## src/rtl/if_fetch.sv

```systemverilog
// Instruction fetch unit: issues one instruction-memory read per controller request,
// registers the returned word (or a NOP on timeout), and pulses fetch_done once per fetch.
module if_fetch #(
    parameter int          TIMEOUT  = 16,
    parameter logic [31:0] NOP_WORD = 32'h0000_0000
) (
    input  logic        clk,
    input  logic        rst_n,
    input  logic [31:2] pc,
    input  logic        fetch_req,
    input  logic        flush,
    output logic        imem_req,
    output logic [31:2] imem_addr,
    input  logic        imem_gnt,
    input  logic        imem_rvalid,
    input  logic [31:0] imem_rdata,
    output logic [31:0] ir,
    output logic [31:2] ir_pc,
    output logic [31:2] pc_plus4,
    output logic        fetch_done,
    output logic        busy,
    output logic        err
);

    typedef enum logic [1:0] {
        IDLE  = 2'd0,
        REQ   = 2'd1,
        WAIT  = 2'd2,
        DRAIN = 2'd3
    } state_t;

    localparam logic [7:0]  TIMER_LAST = 8'(TIMEOUT - 1);
    localparam logic [29:0] RESET_PC   = 30'h0000_0C00;

    state_t      state_reg;
    state_t      state_next;
    logic [7:0]  timer_reg;
    logic [29:0] addr_reg;
    logic [31:0] ir_reg;
    logic [29:0] ir_pc_reg;
    logic        done_reg;
    logic        err_reg;

    logic        start;
    logic        capture_data;
    logic        capture_nop;
    logic        timer_run;
    logic        expired;

    // Saturating compare keeps the abort condition true even if the timer overshoots.
    assign expired = (timer_reg >= TIMER_LAST);

    always_comb begin
        state_next   = state_reg;
        start        = 1'b0;
        capture_data = 1'b0;
        capture_nop  = 1'b0;
        timer_run    = 1'b0;
        case (state_reg)
            IDLE: begin
                if (fetch_req && !flush) begin
                    start      = 1'b1;
                    state_next = REQ;
                end
            end
            REQ: begin
                timer_run = 1'b1;
                if (flush) begin
                    // A grant in the flush cycle leaves a response in flight; drain it.
                    state_next = imem_gnt ? DRAIN : IDLE;
                end else if (imem_gnt) begin
                    state_next = WAIT;
                end else if (expired) begin
                    capture_nop = 1'b1;
                    state_next  = IDLE;
                end
            end
            WAIT: begin
                timer_run = 1'b1;
                if (imem_rvalid) begin
                    capture_data = !flush;
                    state_next   = IDLE;
                end else if (flush) begin
                    state_next = DRAIN;
                end else if (expired) begin
                    capture_nop = 1'b1;
                    state_next  = IDLE;
                end
            end
            DRAIN: begin
                timer_run = 1'b1;
                if (imem_rvalid || expired) begin
                    state_next = IDLE;
                end
            end
            default: state_next = IDLE;
        endcase
    end

    always_ff @(posedge clk or negedge rst_n) begin
        if (!rst_n) begin
            state_reg <= IDLE;
            timer_reg <= 8'd0;
            addr_reg  <= 30'd0;
            ir_reg    <= 32'h0000_0000;
            ir_pc_reg <= RESET_PC;
            done_reg  <= 1'b0;
            err_reg   <= 1'b0;
        end else begin
            state_reg <= state_next;
            done_reg  <= capture_data | capture_nop;

            if (start) begin
                timer_reg <= 8'd0;
            end else if (timer_run && (timer_reg != 8'hFF)) begin
                timer_reg <= timer_reg + 8'd1;
            end

            if (start) begin
                addr_reg <= pc;
            end

            if (capture_data) begin
                ir_reg <= imem_rdata;
            end else if (capture_nop) begin
                ir_reg <= NOP_WORD;
            end

            if (capture_data || capture_nop) begin
                ir_pc_reg <= addr_reg;
            end

            if (start) begin
                err_reg <= 1'b0;
            end else if (capture_nop) begin
                err_reg <= 1'b1;
            end
        end
    end

    assign imem_req   = (state_reg == REQ);
    assign imem_addr  = addr_reg;
    assign ir         = ir_reg;
    assign ir_pc      = ir_pc_reg;
    assign pc_plus4   = ir_pc_reg + 30'd1;
    assign fetch_done = done_reg;
    assign busy       = (state_reg != IDLE);
    assign err        = err_reg;

endmodule
```

## config.mk

```make
export PLATFORM = asap7
export DESIGN_NAME = if_fetch
export DESIGN_NICKNAME = d
export VERILOG_FILES = /design/src/rtl/if_fetch.sv
export SDC_FILE = /design/constraint.sdc
export NUM_CORES = 1
export LEC_CHECK = 0
export BUFFER_PORTS_ARGS = -buffer_cell BUFx2_ASAP7_75t_R
export CAP_MARGIN = 20
export CORE_ASPECT_RATIO = 2
export CORE_MARGIN = 0.5
export CORE_UTILIZATION = 47
export CORNER = TC
export CTS_BUF_LIST = BUFx16f_ASAP7_75t_R
export DETAILED_ROUTE_END_ITERATION = 16
export PLACE_DENSITY = 0.82
export SYNTH_ARGS = -nofsm -noshare
export SYNTH_HDL_FRONTEND = slang
export SYNTH_SLANG_ARGS = --single-unit
```

## constraint.sdc

```tcl
# times in ps, capacitances in fF
create_clock -name clk -period 300 [get_ports clk]
set_input_delay 30 -clock clk [delete_from_list [all_inputs] [get_ports clk]]
set_output_delay 30 -clock clk [all_outputs]
set_load 2 [all_outputs]
```

==> key figures, run 1 <==
Timing
  • Final period utilization: 130%
  • Final worst slack: -89.4 ps
  • Fin. Hold Viols: 0
  • Total Neg Setup Slack: -1505 ps
  • Setup violators final: 24
  • RSZ-0062 raised after global routing: yes
  • Fmax: roughly 2600 MHz
  • Clock Skews: 5.45 ps
  • Worst slew pin tran: around 180 ps
  • Max_slew headroom: 45.1%
  • Max-slew violations: 0
  • Worst hold margin: between 3 and 4 ps
  • Period minus WS final: 389 ps

Final layout
  • Max reg flops: 32
  • Layout cell share with drive strength beyond 1: 42.9%
  • Most common cell after layout, fill and taps aside: BUFx2
  • Ant. Diodes: 0
  • Most frequent cells in the layout: BUFx2 (169), INVx1 (108), DFFASRHQNx1 (104), TIEHIx1 (104), AO21x1 (72)
  • Nets: between 900 and 1000
  • Synth-to-layout area growth: 40.4%
  • Design area: between 100 and 150 sq um
  • Fillers: 811

Worst setup path
  • Worst r2r dst: timer_reg[5]
  • Critical Path End: pc_plus4[26]
  • Critical path origin: ir_pc[15]
  • Worst path required time: approximately 270 ps
  • R2R Setup Slk: roughly 7.2 ps
  • CP Class: reg2out
  • Critical Path AT: ~360 ps
  • Reg2Reg Depth: 5
  • Max FO, Critical Path: 7
  • Reg2reg start: timer_reg[2]
  • CP Launch Type: register
  • Crit. End Element: output port

Floorplanning
  • I/O Pins: roughly 190
  • DIE AREA: around 190 sq um
  • Core Region: about 150 sq um
  • Row count: 65
  • Die Span X: about 9.9 um
  • Initial core utilization: roughly 48%
  • Die Ht: around 19 um

Power
  • Lkg Pwr: between 70 and 80 nW
  • Flop pwr share: roughly 32%
  • Gate power share: a little over half
  • PD cells: approximately 23000 nW/um^2
  • Switching share of total power: between 30% and 40%
  • Int Power: around 1.5 mW
  • Peak VDD IR: about 6400 uV
  • Psw: between 800 and 900 uW
  • Clock Power Share: between 15 and 20%

Run
  • Max-Cap Viols: 0

Synthesis
  • Commonest register cell after synthesis: DFFASRHQNx1
  • Top cell type's share of synthesized area: a little over half
  • Cell count after synthesis: a little over 500
  • Distinct cells, synth: 25
  • Yosys reg bits: 104
  • Syn_area_per_cell: around 0.15 sq um
  • Syn Std Cell Area: 74.0 sq um
  • Dominant cells by area after synthesis: DFFASRHQNx1 (53%), AO21x1 (8.5%), INVx1 (6.3%), AO22x1 (5.9%), AND2x2 (4.8%)
  • Synth area leader: DFFASRHQNx1
  • Fraction of registers with async set or reset after synthesis: 100%
  • Seq/Total Area, Yosys: around 53%
  • Ys Warns: 1

Clocking
  • Worst-case clock buffer depth: 2
  • Cts bufs inserted: 9
  • Worst-Skew Late Latency: roughly 50 ps
  • Clock Pin Slew Worst Setup and Hold Paths: 13 ps
  • Clock Sink Count: around 100
  • CTS Root Buffer Type: BUFx16f
  • CTS tree: built
  • H-tree depth: 3

Routing
  • Wire length on M4: roughly 150 um
  • Vias/cell: 6.18
  • Wire length on M3: just over 1000 um
  • DR vias: ~6000
  • ANT nets after route: 0
  • DRT Wirelength: between 1500 and 2000 um
  • 1st-iter DRT viols: 131
  • Drt pass-1 iters: 4
  • WL M2: 489 um
  • Post-route DRC: 0
  • DR WL/cell: between 1.5 and 2 um

GRT
  • Number of global-route vias before repair: around 6000
  • GRT overflow: 0
  • Maximum number of pins on one net before global-route repair: 47
  • First-pass GRT wire length: approximately 2800 um
  • Total GRT Usage: 12.0%

Status
  • Status: complete, but fails checks
  • Failing checks: negative setup slack

Hold path
  • Hold Crit Class: in2reg

Place
  • Post-detail-place hpwl: roughly 1400 um
  • IO buf count: just under 200
  • GP Congestion: ~0.59
  • Placed cell area: around 99 sq um
  • Post-place setup slack: -38.5 ps
## layer usage
| layer | vias to the layer above | track usage (%) | share of wire [%] |
|---|---|---|---|
| M1 | 2201 | - | - |
| M2 | 3282 | 21.6 | 28 |
| M3 | 435 | 28.9 | 58 |
| M4 | 125 | 2.49 | 8.2 |
| M5 | 0 | 4.65 | 6.0 |
| M6 | 0 | 0 | 0 |
| M7 | - | 0 | 0 |
## power by group through the flow
stage	combinational (mW)	clock (mW)	sequential [mW]
detailed placement	1.20	0	0.782
finish	1.26	0.362	0.774
global placement	1.19	0	0.776
global route	1.31	0.375	0.784
floorplan	0.735	0	0.787
CTS	1.24	0.364	0.775
## metrics by stage
step	utilization, %	cells	total power [mW]
after floorplan	-	608	1.52
after global placement	64.1	954	1.96
after detailed placement	64.1	954	1.98
after CTS	66.9	974	2.38
after global routing	67.2	978	2.47
final	67.2	978	2.40
## layout make-up
type	count	area (sq um)	share of cell area (%)
clock buffers	9	2.89	2.78
clock inverters	6	0.365	0.351
inverters	107	4.69	4.52
multi-input cells	269	28.1	27.1
flip-flops and latches	104	39.4	38.0
well taps	130	3.79	3.65
tie cells	104	4.55	4.38
repair buffers	249	20.0	19.3
## repair_timing
action / in CTS / in global routing
resized for setup: 31 / 4
hold buffers: 0 / 1
setup buffers: 5 / 3
endpoints found under the hold margin: 0 / 3
endpoints found under the setup margin: 24 / 24
pin swaps: 23 / 13
## critical path, cell delays in order, from the launching register on
cell         delay (ps)
DFFASRHQNx1          62
OR5x1                55
OR5x1                56
OR3x2                48
OR3x1                41
XNOR2x1              25
BUFx3                21
## kinds of logic (layout without fill, tap and decap cells)
| logic type | count (synthesis) | count (layout) | synth area share, % |
|---|---|---|---|
| AOI/OAI and AO/OA | 150 | 150 | 20.9 |
| xor gates and xnor gates | 24 | 24 | 5.32 |
| buffers and inverters | 131 | 371 | 8.73 |
| DFF | 104 | 104 | 53.3 |
| other | 1 | 104 | 0.0591 |
| and+or+nand+nor | 95 | 95 | 11.7 |
## worst min-delay path by stage
| stage | from | to | slack [ps] | depth (start not counted) |
|---|---|---|---|---|
| final | imem_rdata[12] | ir[12] | 4 | 2 |
| after global routing | imem_rdata[26] | ir[26] | 2 | 2 |
| after CTS | rst_n | ir[31] | 2 | 1 |
| after detailed placement | rst_n | ir[31] | 55 | 1 |
| after global placement | rst_n | ir[27] | 53 | 1 |
| after floorplan | rst_n | ir_pc[12] | 3 | 0 |
## synth_stat cells (all sizes together), types with 2 or more instances
library cell,instances
OR5,6
NAND2,2
OR4,7
AO32,2
OAI21,9
OR3,19
AND3,3
AND2,41
XNOR2,23
OA21,30
DFFASRHQN,104
NOR2,2
OR2,10
AOI21,2
AO22,33
AND4,5
BUF,24
AO21,72
INV,107
Power figures use the tool's default switching activity.
==> run 2: changes to the inputs <==
--- a/config.mk
+++ b/config.mk
@@ -14,6 +14,7 @@
 export CTS_BUF_LIST = BUFx16f_ASAP7_75t_R
 export DETAILED_ROUTE_END_ITERATION = 16
 export PLACE_DENSITY = 0.82
+export SETUP_SLACK_MARGIN = 15.0
 export SYNTH_ARGS = -nofsm -noshare
 export SYNTH_HDL_FRONTEND = slang
 export SYNTH_SLANG_ARGS = --single-unit
==> run 2 against run 1 <==
  * The run still ends with negative setup slack unresolved
  * Combinational power about the same
  * Clock-buffer cell count is the same
  * Setup slack improved by 6.5 ps
  * Via count is 1.5% lower
  * Clock power is essentially flat
==> key figures, run 2 (same netlist as run 1, synthesis figures left out) <==
GRT
  • M3 usage: 27.5% (-1.4 points)
  • GRT M2 Usage: 21.0% (-0.62 points)
  • GRT busiest layer: M3
  • Maximum number of pins on one net before global-route repair: 46 (-2.1%)
  • Total GRT Usage: 11.7% (-0.29 points)
  • First-pass GRT wire length: 2750 um (-2.8%)
  • GRT overflow: 0 (unchanged)
  • Number of global-route vias before repair: 5822 (-2.6%)
  • Grt M4 use: 2.45% (-0.044 points)

Floorplanning
  • Row count: 65 (unchanged)
  • Die Span X: 9.87 um (unchanged)
  • Core Region: 154 sq um (unchanged)
  • Die Ht: 18.7 um (unchanged)
  • Initial core utilization: 47.9% (unchanged)
  • DIE AREA: 185 sq um (unchanged)
  • I/O Pins: 194 (unchanged)

Timing
  • Clock Skews: 4.75 ps (-0.701 ps)
  • Worst hold margin: 1.65 ps (-1.98 ps)
  • Fin. Hold Viols: 0 (unchanged)
  • Period minus WS final: 383 ps (-6.51 ps)
  • RSZ-0062 raised after global routing: yes
  • Max_slew headroom: 62.1% (+17 points)
  • Fmax: 2610 MHz (+1.7%)
  • Setup violators final: 23 (-4.2%)
  • Worst slew pin tran: 121 ps (-54.6 ps)
  • Final period utilization: 128% (-2.2 points)
  • Max-slew violations: 0 (unchanged)
  • Final worst slack: -82.9 ps (+6.51 ps)

Routing
  • 1st-iter DRT viols: 98 (-25%)
  • ANT nets after route: 0 (unchanged)
  • DR vias: 5955 (-1.5%)
  • DRT Wirelength: 1750 um (-1.4%)
  • Post-route DRC: 0 (unchanged)
  • DR WL/cell: 1.79 um (-1.3%)
  • Vias/cell: 6.10 (-1.4%)
  • Drt pass-1 iters: 4 (unchanged)

Run
  • Max-Cap Viols: 0 (unchanged)

Worst setup path
  • CP Class: reg2out
  • Critical Path AT: 353 ps (-7 ps)
  • Max FO, Critical Path: 3 (-4)
  • CP max stage delay: 59 ps (-3 ps)
  • Max stage delay cell, worst path: DFFASRHQNx1
  • Crit-path cells: OR5x1 -> OR5x1 -> BUFx3 -> OR3x1 -> OR3x1 -> XNOR2x2 -> BUFx3
  • Worst path required time: 270 ps (about the same)
  • Crit. End Element: output port
  • CP Launch Type: register

Hold path
  • Hold Crit Class: in2async

Final layout
  • Most frequent cells in the layout: BUFx2 (168), INVx1 (107), DFFASRHQNx1 (104), TIEHIx1 (104), AO21x1 (71)
  • Layout cell share with drive strength beyond 1: 43.1% (+0.17 points)
  • Fillers: 803 (-0.99%)
  • Design area: 104 sq um (+0.48%)
  • Max reg flops: 32 (unchanged)
  • Ant. Diodes: 0 (unchanged)
  • Final std cells w/o fill: 977 (-0.10%)
  • Most common cell after layout, fill and taps aside: BUFx2
  • Nets: 911 (-0.11%)
  • Synth-to-layout area growth: 41.0%

Clocking
  • Worst-case clock buffer depth: 2 (unchanged)
  • Cts bufs inserted: 9 (unchanged)
  • Clock Pin Slew Worst Setup and Hold Paths: 12 ps (about the same)
  • CTS Root Buffer Type: BUFx16f
  • Worst-Skew Late Latency: 49 ps (about the same)
  • CTS tree: built
  • Clock Sink Count: 104 (unchanged)
  • H-tree depth: 3 (unchanged)

Power
  • Lkg Pwr: 77.8 nW (+1.3%)
  • PD cells: 23200 nW/um^2 (+0.37%)
  • Peak VDD IR: 5860 uV (-8.0%)

Place
  • Post-detail-place hpwl: 1380 um (-3.3%)
  • Placed cell area: 98.5 sq um (-0.49%)
  • IO buf count: 193 (unchanged)
  • Placed cells: 948 (-0.63%)
  • GP Congestion: 0.577 (-2.9%)

Status
  • Status: complete, but fails checks
  • Failing checks: negative setup slack
run 2: changes by cell type in the layout (fill, tap and decap cells not counted), sizes merged:
cell and delta:
BUF -2, INV +1
run 2: worst max-delay path: cells and delay by family (launching register included):
family / cells / cell delay (ps)
xor gates and xnor gates: 1 / 30
buffers and inverters: 2 / 42
DFF: 1 / 59
and+or+nand+nor: 4 / 174
run 2: per-layer routing:
layer / routed length (um) / share of wire (%)
M3: 1010 / 57
M7: 0 / 0
M4: 127 / 7.3
M6: 0 / 0
M5: 122 / 7.0
M2: 494 / 28
run 2: area by class of cell:
cell class	count	area [sq um]	share of cell area (%)
tie cells	104	4.55	4.36
flip-flops and latches	104	39.4	37.8
repair buffers	247	20.2	19.3
clock buffers	9	2.89	2.77
well taps	130	3.79	3.63
inverters	107	4.78	4.58
multi-input cells	269	28.2	27.1
repair inverters	1	0.146	0.140
clock inverters	6	0.365	0.349
run 2: path summary, 6_finish.rpt:
check,start,to,slack [ps],depth (start not counted)
worst max-delay path,ir_pc[15],pc_plus4[21],-83,7
worst min-delay path,rst_n,imem_addr[18],2,2
worst max register to register,timer_reg[4],timer_reg[1],18,5
worst min register to register,err,err,59,1
max in group asynchronous,rst_n,ir[11],190,3
min in group clk,imem_rdata[20],ir[20],4,2
run 2: report_power, final:
part           internal (mW)  switching (mW)
combinational          0.652           0.631
clock                  0.211           0.150
sequential             0.685          0.0904
total                   1.55           0.871
run 2: timing repair:
item / CTS / global route
gates cloned: 0 / 1
setup buffers: 9 / 4
resized for setup: 35 / 15
pin swaps: 26 / 20
hold buffers: 1 / 0
endpoints found under the hold margin: 21 / 0
endpoints found under the setup margin: 57 / 59
run 2: stage by stage:
step                setup WS [ps]  TNS [ps]  util [%]  total power [mW]
finish                      -82.9     -1377      67.6              2.42
floorplan                   -27.1      -202         -              1.52
global route                -94.3     -1624      67.6              2.50
CTS                         -87.6     -1484      66.9              2.40
global placement            -30.8      -335      63.7              1.97
detailed placement          -35.2      -406      63.7              1.98
==> run 3: changes to the inputs <==
==> config.mk (replaced) <==
export PLATFORM = asap7
export DESIGN_NAME = if_fetch
export DESIGN_NICKNAME = d
export VERILOG_FILES = /design/src/rtl/if_fetch.sv
export SDC_FILE = /design/constraint.sdc
export NUM_CORES = 1
export LEC_CHECK = 0
export CAP_MARGIN = 20
export CORE_ASPECT_RATIO = 2
export CORE_MARGIN = 0.5
export CORE_UTILIZATION = 55
export CORNER = TC
export CTS_BUF_LIST = BUFx16f_ASAP7_75t_R
export DETAILED_ROUTE_END_ITERATION = 16
export DONT_BUFFER_PORTS = 1
export PLACE_DENSITY = 0.8
export SETUP_SLACK_MARGIN = 15.0
export SYNTH_ARGS = -nofsm -noshare
export SYNTH_HDL_FRONTEND = slang
export SYNTH_SLANG_ARGS = --single-unit
==> run 3 against run 2 <==
  * Die area is 13% lower
  * Global-route usage rose by 0.075 points
  * Sequential cell count did not move
  * The flow still finishes with violations (negative setup slack)
  * Largest cell class unchanged
  * Largest power group unchanged
==> key figures, run 3 (same netlist as run 1, synthesis figures left out) <==
Timing
  • Fin. Hold Viols: 0 (unchanged)
  • Final worst slack: -65.9 ps (+17.0 ps)
  • Setup violators final: 23 (unchanged)
  • Period minus WS final: 366 ps (-17.0 ps)
  • Max-slew violations: 0 (unchanged)
  • Final period utilization: 122% (-5.7 points)
  • Total Neg Setup Slack: -1003 ps (+374 ps)
  • Clock Skews: 4.49 ps (-0.267 ps)
  • RSZ-0062 raised after global routing: yes
  • Max_slew headroom: 34.9% (-27 points)
  • Fmax: 2730 MHz (+4.6%)
  • Worst hold margin: 0.882 ps (-0.766 ps)
  • Worst slew pin tran: 208 ps (+87.0 ps)

Floorplanning
  • Die Span X: 9.20 um (-6.8%)
  • DIE AREA: 160 sq um (-13%)
  • I/O Pins: 194 (unchanged)
  • Initial core utilization: 56.0% (+8.1 points)
  • Die Ht: 17.4 um (-7.2%)
  • Core Region: 132 sq um (-14%)
  • Row count: 60 (-7.7%)

GRT
  • Number of global-route vias before repair: 5012 (-14%)
  • Total GRT Usage: 11.8% (+0.075 points)
  • GRT overflow: 0 (unchanged)
  • First-pass GRT wire length: 2430 um (-12%)
  • M3 usage: 27.7% (+0.21 points)
  • Maximum number of pins on one net before global-route repair: 105 (+130%)
  • Grt M4 use: 3.88% (+1.4 points)
  • GRT M2 Usage: 20.7% (-0.27 points)
  • GRT busiest layer: M3

Clocking
  • H-tree depth: 3 (unchanged)
  • Worst-case clock buffer depth: 2 (unchanged)
  • Clock Pin Slew Worst Setup and Hold Paths: 15 ps (+3 ps)
  • Clock Sink Count: 104 (unchanged)
  • Cts bufs inserted: 9 (unchanged)
  • CTS Root Buffer Type: BUFx16f
  • Worst-Skew Late Latency: 48 ps (about the same)
  • CTS tree: built

Place
  • Placed cell area: 83.3 sq um (-15%)
  • IO buf count: 0 (-100%)
  • Post-detail-place hpwl: 1170 um (-15%)
  • Placed cells: 737 (-22%)
  • GP Congestion: 0.591 (+2.5%)
  • Post-place setup slack: -17.4 ps (+17.8 ps)

Final layout
  • Most common cell after layout, fill and taps aside: INVx1
  • Most frequent cells in the layout: INVx1 (107), DFFASRHQNx1 (104), TIEHIx1 (104)
  • Fillers: 649 (-19%)
  • Layout cell share with drive strength beyond 1: 30.4% (-13 points)
  • Post-layout util: 69.2% (+1.6 points)
  • Nets: 755 (-17%)
  • Ant. Diodes: 0 (unchanged)
  • Synth-to-layout area growth: 23.5%
  • Final std cells w/o fill: 811 (-17%)
  • Design area: 91.4 sq um (-12%)
  • Max reg flops: 32 (unchanged)

Power
  • PD cells: 22600 nW/um^2 (-2.5%)
  • Tot Pwr: 2.07 mW (-15%)
  • Switching share of total power: 38.2% (+2.2 points)
  • Clock Power Share: 17.8% (+2.9 points)
  • Psw: 790 uW (-9.3%)
  • Gate power share: 44.5% (-8.5 points)
  • Peak VDD IR: 6780 uV (+16%)
  • Lkg Pwr: 63.2 nW (-19%)
  • Flop pwr share: 37.7% (+5.7 points)
  • Int Power: 1.28 mW (-18%)

Routing
  • DRT Wirelength: 1580 um (-9.7%)
  • DR WL/cell: 1.95 um (+8.8%)
  • Post-route DRC: 0 (unchanged)
  • 1st-iter DRT viols: 76 (-22%)
  • Vias/cell: 6.48 (+6.4%)
  • Drt pass-1 iters: 4 (unchanged)
  • ANT nets after route: 0 (unchanged)
  • DR vias: 5258 (-12%)

Worst setup path
  • Crit. End Element: output port
  • Max stage delay cell, worst path: DFFASRHQNx1
  • CP Class: reg2out
  • CP max stage delay: 60 ps (about the same)
  • Crit-path cells: OR5x1 -> OR5x1 -> BUFx3 -> OR3x1 -> OR3x1 -> XNOR2x2
  • Worst path required time: 270 ps (about the same)
  • Critical Path AT: 336 ps (-17 ps)
  • CP Launch Type: register
  • Max FO, Critical Path: 3 (unchanged)

Hold path
  • Hold Crit Class: in2reg

Status
  • Status: complete, but fails checks
  • Failing checks: negative setup slack

Run
  • Max-Cap Viols: 0 (unchanged)
## run 3: what timing repair did
item	4_1_cts	5_1_grt
endpoints found under the hold margin	137	14
pin swaps	21	9
setup buffers	8	1
hold buffers	36	14
setup endpoints to repair	48	33
## run 3: area by class of cell
cell class	count	area, sq um	share of cell area (%)
clock buffers	9	2.89	3.16
clock inverters	6	0.452	0.494
inverters	107	4.74	5.18
multi-input cells	269	28.2	30.9
flip-flops and latches	104	39.4	43.1
well taps	120	3.50	3.83
tie cells	104	4.55	4.98
repair buffers	92	7.65	8.37
## run 3: worst max-delay path: cells and delay by family, from the launching register on
kind                      cells  cell delay, ps
xor gates and xnor gates      1              32
buffers and inverters         1              23
DFF                           1              60
and+or+nand+nor               4             173
## run 3: power by group through the flow
| stage | clock [mW] | combinational, mW | sequential [mW] |
|---|---|---|---|
| 3_5_place_dp | 0 | 0.878 | 0.788 |
| 4_1_cts | 0.372 | 0.912 | 0.778 |
| 3_3_place_gp | 0 | 0.868 | 0.783 |
| 2_1_floorplan | 0 | 0.738 | 0.787 |
| 6_report | 0.369 | 0.919 | 0.778 |
| 5_1_grt | 0.382 | 0.957 | 0.786 |
## run 3: worst paths after layout
path,to,cells after the start,startpoint,slack [ps]
max,pc_plus4[21],6,ir_pc[15],-66
min,imem_addr[21],2,pc[21],0.9
max reg2reg,timer_reg[5],5,timer_reg[3],21
min reg2reg,err,1,err,62
max in group asynchronous,ir_pc[13],2,rst_n,197
min in group asynchronous,ir[17],2,rst_n,1
## run 3: per-layer routing
metal | routed length, um | vias up
M5 | 105 | 0
M3 | 882 | 424
M6 | 0 | 0
M2 | 408 | 2821
M7 | 0 | -
M1 | - | 1888
M4 | 183 | 125
